### config.mk
export PLATFORM = asap7
export DESIGN_NAME = axi_slave_resp_pop_fsm
export DESIGN_NICKNAME = d
export VERILOG_FILES = /design/src/rtl/axi_slave_resp_pop_fsm.sv
export SDC_FILE = /design/constraint.sdc
export NUM_CORES = 1
export LEC_CHECK = 0
export ABC_CLOCK_PERIOD_IN_PS = 250
export BUFFER_PORTS_ARGS = -buffer_cell BUFx2_ASAP7_75t_R
export CAP_MARGIN = 25
export CORE_MARGIN = 1.2
export CORE_UTILIZATION = 40
export CORNER = TC
export CTS_CLUSTER_DIAMETER = 25
export DETAILED_ROUTE_END_ITERATION = 10
export PLACE_DENSITY = 0.79
export SYNTH_ARGS = -nofsm -noshare
export SYNTH_HDL_FRONTEND = slang
export SYNTH_SLANG_ARGS = --single-unit
### constraint.sdc
# times in ps, capacitances in fF
create_clock -name clk -period 250 [get_ports clk]
set_clock_uncertainty 10 [all_clocks]
set_input_delay 25 -clock clk [delete_from_list [all_inputs] [get_ports clk]]
set_output_delay 25 -clock clk [all_outputs]
set_load 2 [all_outputs]
### src/rtl/axi_slave_resp_pop_fsm.sv
// Read-response pop FSM: drains the response buffer onto the AXI R channel in push order.
// Optional sticky push-while-full flag enabled by defining RESP_POP_OVERFLOW_CHECK_EN.
module axi_slave_resp_pop_fsm #(
    parameter int DATA_WIDTH = 64,
    parameter int ID_WIDTH   = 4,
    parameter int DEPTH      = 16,
    parameter int ADDR_WIDTH = $clog2(DEPTH)
) (
    input  logic                             clk,
    input  logic                             arst,
    input  logic                             push,
    output logic [ADDR_WIDTH:0]              count,
    output logic                             full,
    output logic                             empty,
    output logic                             overflow,
    output logic                             buf_rd_en,
    output logic [ADDR_WIDTH-1:0]            buf_rd_addr,
    input  logic [DATA_WIDTH+ID_WIDTH+2:0]   buf_rd_data,
    output logic                             RVALID,
    input  logic                             RREADY,
    output logic [DATA_WIDTH-1:0]            RDATA,
    output logic [ID_WIDTH-1:0]              RID,
    output logic [1:0]                       RRESP,
    output logic                             RLAST
);

    localparam int CNT_W = ADDR_WIDTH + 1;

    typedef enum logic [1:0] {IDLE, FETCH, SEND} state_t;

    state_t               state, state_next;
    logic [CNT_W-1:0]     count_next;
    logic [ADDR_WIDTH-1:0] rd_ptr;
    logic                 pop;
    logic                 push_acc;

    assign pop      = RVALID & RREADY;
    // A pop in the same cycle frees a slot, so a push against a full buffer is still taken then.
    assign push_acc = push & (~full | pop);
    assign full     = (count == CNT_W'(DEPTH));
    assign empty    = (count == '0);
    assign buf_rd_addr = rd_ptr;

    always_comb begin
        count_next = count;
        unique case ({push_acc, pop})
            2'b10:   count_next = count + CNT_W'(1);
            2'b01:   count_next = count - CNT_W'(1);
            default: count_next = count;
        endcase
    end

    always_comb begin
        state_next = state;
        buf_rd_en  = 1'b0;
        unique case (state)
            IDLE: begin
                buf_rd_en = (count != '0);
                if (buf_rd_en) state_next = FETCH;
            end
            FETCH: state_next = SEND;
            SEND: begin
                if (pop) begin
                    // count includes the beat on R; fetch again if anything remains after it.
                    buf_rd_en  = (count > CNT_W'(1)) | push;
                    state_next = buf_rd_en ? FETCH : IDLE;
                end
            end
            default: state_next = IDLE;
        endcase
    end

    always_ff @(posedge clk or negedge arst) begin
        if (!arst) begin
            state  <= IDLE;
            count  <= '0;
            rd_ptr <= '0;
            RVALID <= 1'b0;
            RDATA  <= '0;
            RID    <= '0;
            RRESP  <= '0;
            RLAST  <= 1'b0;
        end else begin
            state <= state_next;
            count <= count_next;
            if (buf_rd_en) rd_ptr <= rd_ptr + ADDR_WIDTH'(1);
            if (state == FETCH) begin
                {RLAST, RRESP, RID, RDATA} <= buf_rd_data;
                RVALID <= 1'b1;
            end else if (pop) begin
                RVALID <= 1'b0;
            end
        end
    end

`ifdef RESP_POP_OVERFLOW_CHECK_EN
    always_ff @(posedge clk or negedge arst) begin
        if (!arst)                     overflow <= 1'b0;
        else if (push & full & ~pop)   overflow <= 1'b1;
    end
`else
    assign overflow = 1'b0;
`endif

endmodule

# == Word-level counts from Yosys, hierarchy flattened ==
# Index checks and enable logic that the tools add are counted.
# word_totals
regBits,83
in_bits,75
word_cells,39
# classes
addsub,3
magnitude_cmp,1
eq_ne,7
n_mux,9
n_bitwise,5
n_reduce_logical,6
# op_table
operator,count
$pmux 5 s2,1
$pmux 2 s3,1
$add 5x1->5 const B,1
$eq 5x5->1 const B,1
$gt 5x1->1 const B,1
$logic_not 5->1,1
$reduce_bool 5->1,1
$sub 5x1->5 const B,1
$add 4x1->4 const B,1
$eq 2x1->1 const B,2
$eq 2x2->1 const B,2
$mux 1,4
$mux 2,2
$ne 2x2->1 const B,2
$reduce_bool 2->1,2
$and 1x1->1,2
$logic_not 2->1,1
$or 1x1->1,2
$pmux 1 s2,1
$reduce_and 2->1,1
$not 1->1,1

# == Longest topological paths before layout ==
# depth
ltp_word,6
ltp_mapped,6

# == Worst setup path before layout ==
# No wires, ideal clock.
# synth_timing
path_kind,register to register
startpoint,register count[3]
endpoint,"register rd_ptr[3], in the netlist buf_rd_addr[3]"
t_arrival_ps,228.7
t_required_ps,213.8
path_slack_ps,-14.9
path_stages_with_launch,6
path_buffers,0
period_less_slack_ps,264.9
cell_sequence,DFFASRHQNx1 -> AND5x2 -> OR4x1 -> OA21x2 -> OR3x1 -> XNOR2x1
# synth_via
elab_chain_len,4
elab_cells_between_ends,5
cone_classes,order compare (1); mux (2); bitwise (1); reduce/logical (1)
# synth_rtl
item,line,text
start: declaration,12,"output logic [ADDR_WIDTH:0] count,"
start signal: assignment,85,count <= count_next;
$gt 5x1->1,65,buf_rd_en = (count > CNT_W'(1)) | push;
$or 1x1->1,65,
$mux 1,63,if (pop) begin
$pmux 1 s2 (*),56,unique case (state)
end signal: assignment,86,if (buf_rd_en) rd_ptr <= rd_ptr + ADDR_WIDTH'(1);
end: declaration,33,logic [ADDR_WIDTH-1:0] rd_ptr;
# Mark *: on every way between the ends. The rest lies on a longest branch, timed or not.
# A chain may end at the register's enable or synchronous reset.

# == Final worst setup path ==
# layout_timing
startpoint,register count[2]
endpoint,output buf_rd_en
# layout_via
elab_chain_len,4
elab_cells_between_ends,5
cone_classes,order compare (1); mux (2); bitwise (1); reduce/logical (1)
# layout_rtl
item,line,text
$gt 5x1->1,65,
$or 1x1->1,65,
$mux 1,63,
$pmux 1 s2 (*),56,
end: declaration,16,"output logic buf_rd_en,"
# Marked as above.

==> summary.txt <==
Timing
  • # setup viols final: 32
  • Final period util: 1.17
  • Rel. slew slack: 0.403
  • Unrepaired setup endpoints after global routing: yes
  • Final hold violations: 2
  • Post-Route Setup TNS: -173 ps
  • Fin crit period: 293 ps
  • Max Slew Vio Count: 0
  • Hold Slack: -2.29 ps
  • Peak Freq: 3.42 GHz
  • Final WS setup: -42.7 ps
  • Worst slew pin tran: 191 ps

GRT
  • Vias in the first global route: 5067
  • Largest net degree at the start of global routing: 84
  • GRT overflow: 0
  • First-pass GRT wire length: 2430 um
  • Tot GR Track Use: 0.0969

Pwr
  • Max rail drop VDD: 0.00758 V
  • Leakage power: 59.6 nW
  • Clock power frac: 0.118
  • Cell Pwr Density: 26600 nW/um^2
  • Internal: 0.00143 W
  • Psw: 0.000848 W
  • Total design power: 0.00228 W
  • Switching Share: 0.372
  • Flop pwr share: 0.331
  • Logic pwr share: 0.551

Route
  • Pre-Repair DR Iteration Count: 3
  • DR vias: 5108
  • Routed vias/inst: 5.91
  • Post-route ant nets: 0
  • Drt drc: 0
  • DRT iter0 DRCs: 111
  • Detailed Route WL: 1550 um
  • Post-DR wirelength/cell: 1.79 um

Critical path
  • Worst Setup End Kind: output pin
  • Worst reg2reg startpoint: count[2]
  • Worst EP required: 215 ps
  • Flop-to-flop setup slack: -9 ps
  • Crit start category: flip-flop
  • Reg2Reg Depth: 7
  • Max FO, Critical Path: 3
  • Crit path DAT: 258 ps
  • RR Endpoint: buf_rd_addr[2]
  • Crit Path Category: flip-flop to output pin

Yosys
  • Cell accounting for the most synthesized area: DFFASRHQNx1
  • Synth top area share: 0.581
  • Yosys reg bits: 83
  • Yosys warnings: 1
  • Seq/Total Area, Yosys: 0.581
  • Syn avg cell area: 0.144 sq um
  • Yosys cell types: 24
  • Post-synthesis cell count: 377
  • Synth area leaders: DFFASRHQNx1 (58%), AO21x1 (12%), AND3x1 (12%)
  • Cell Area, Synth: 54.2 sq um

Run
  • Max Cap Viol: 0

Die
  • Starting Density: 0.413
  • Die X: 14.0 um
  • Number of core rows: 42
  • Vert. Die Dim: 14.0 um
  • DIE AREA: 197 sq um
  • Io pins: 160
  • CORE AREA: 131 sq um

Cells and area
  • Multi-input logic area: 16.9 sq um
  • Fraction of layout cells with a size suffix above 1: 0.471
  • FILL cells: 555
  • Register area: 31.5 sq um
  • N_diodes: 0
  • Layout Nets: 851
  • Synthesis-to-finish area growth: 58.2%
  • Most frequent cells in the layout: BUFx2 (301), INVx1 (84), DFFASRHQNx1 (83), TIEHIx1 (83), AO21x1 (76)
  • Leading cell type in the layout, fill and taps excluded: BUFx2

Place
  • Port buffer count: 158
  • Dpl ws: -4.67 ps
  • Final HPWL from detailed placement: 951 um
  • Placer Congestion: 0.543

Clock tree
  • Later-pin clock latency in the skew report: 64 ps
  • Clock Pin Slew Worst Setup and Hold Paths: 24 ps
  • Clock Path Buffers: 2
  • CTS H-tree depth: 3
  • CTS tree: built
  • Clk sinks: 83
  • Num CTS Buffers: 9
  • CTS root buf: BUFx4

Worst hold path
  • Worst Hold Class: input pin to async pin

Outcome
  • Failing checks: hold timing, setup timing
  • Status: finished, violations left
[power by group through the flow]
stage	Sequential, W	Clock, W	Combinational (W)
after detailed placement	0.000770	0	0.00114
final	0.000754	0.000269	0.00125
after global placement	0.000765	0	0.00112
after floorplan	0.000762	0	0.000799
after global routing	0.000763	0.000285	0.00131
after CTS	0.000754	0.000272	0.00123
[cell type report]
class / count / area share
Sequential cell: 83 / 0.367
Inverter: 86 / 0.0442
Multi-Input combinational cell: 181 / 0.198
Clock buffer: 16 / 0.0230
Timing Repair Buffer: 331 / 0.296
Tie cell: 84 / 0.0429
Tap cell: 84 / 0.0286
[sequential cells by signal, summed over array words and instances, names as in the netlist]
name,count
buf_rd_addr,4
state,2
RDATA,64
RVALID,1
count,5
RRESP,2
RID,4
RLAST,1
[per-stage QoR]
stage | cell area (sq um) | utilization | instances
2_1_floorplan | 57.7 | - | 459
3_3_place_gp | 71.5 | 0.546 | 691
3_5_place_dp | 71.5 | 0.546 | 691
4_1_cts | 85.0 | 0.649 | 860
5_1_grt | 85.7 | 0.654 | 865
6_report | 85.7 | 0.654 | 865
[worst max-delay path: stages (launching register included)]
cell,delay (ps)
DFFASRHQNx1,71
AND5x2,39
BUFx3,20
OR2x2,25
AOI21x1,15
BUFx3,23
[timing repair]
action | 4_1_cts | 5_1_grt
setup buffers | 7 | 3
hold buffers | 144 | 2
resized for setup | 11 | 8
setup endpoints to repair | 59 | 78
hold endpoints to repair | 156 | 1
pin swaps | 5 | 8
cloned | 2 | 0
[metal layers]
metal	part of all wire	track usage	wire, um	up-vias
M2	0.32	0.194	495	2660
M4	0.12	0.0387	188	104
M6	0	0	0	0
M1	-	-	-	1904
M5	0.074	0.0518	114	0
M7	0	0	0	-
M3	0.48	0.193	750	440
[how the worst max path moves through the flow]
stage	start	to
after global placement	state[1]	RDATA[18]
after floorplan	count[1]	buf_rd_addr[3]
after detailed placement	state[1]	RDATA[5]
after global routing	count[2]	buf_rd_en
final	count[2]	buf_rd_en
after CTS	count[2]	buf_rd_en
[kinds of logic after synthesis]
family / count (synthesis) / synth area share
flip-flops: 83 / 0.581
buffers and inverters: 111 / 0.104
AO/OA/AOI/OAI: 82 / 0.135
AND/OR/NAND/NOR: 90 / 0.151
other: 2 / 0.00162
XOR/XNOR: 9 / 0.0269
[synth_stat cells (all sizes together)]
cell type   n
NAND2       2
OR3         2
OR4         1
AO32        1
AND5        1
TIEHI       1
AND3       72
AND4        2
OAI21       1
TIELO       1
OR5         1
AND2        7
OR2         1
INV        86
NOR2        1
DFFASRHQN  83
XNOR2       9
AOI21       2
AO21       76
OA21        1
OA211       1
BUF        25
Power figures use the tool's default switching activity.
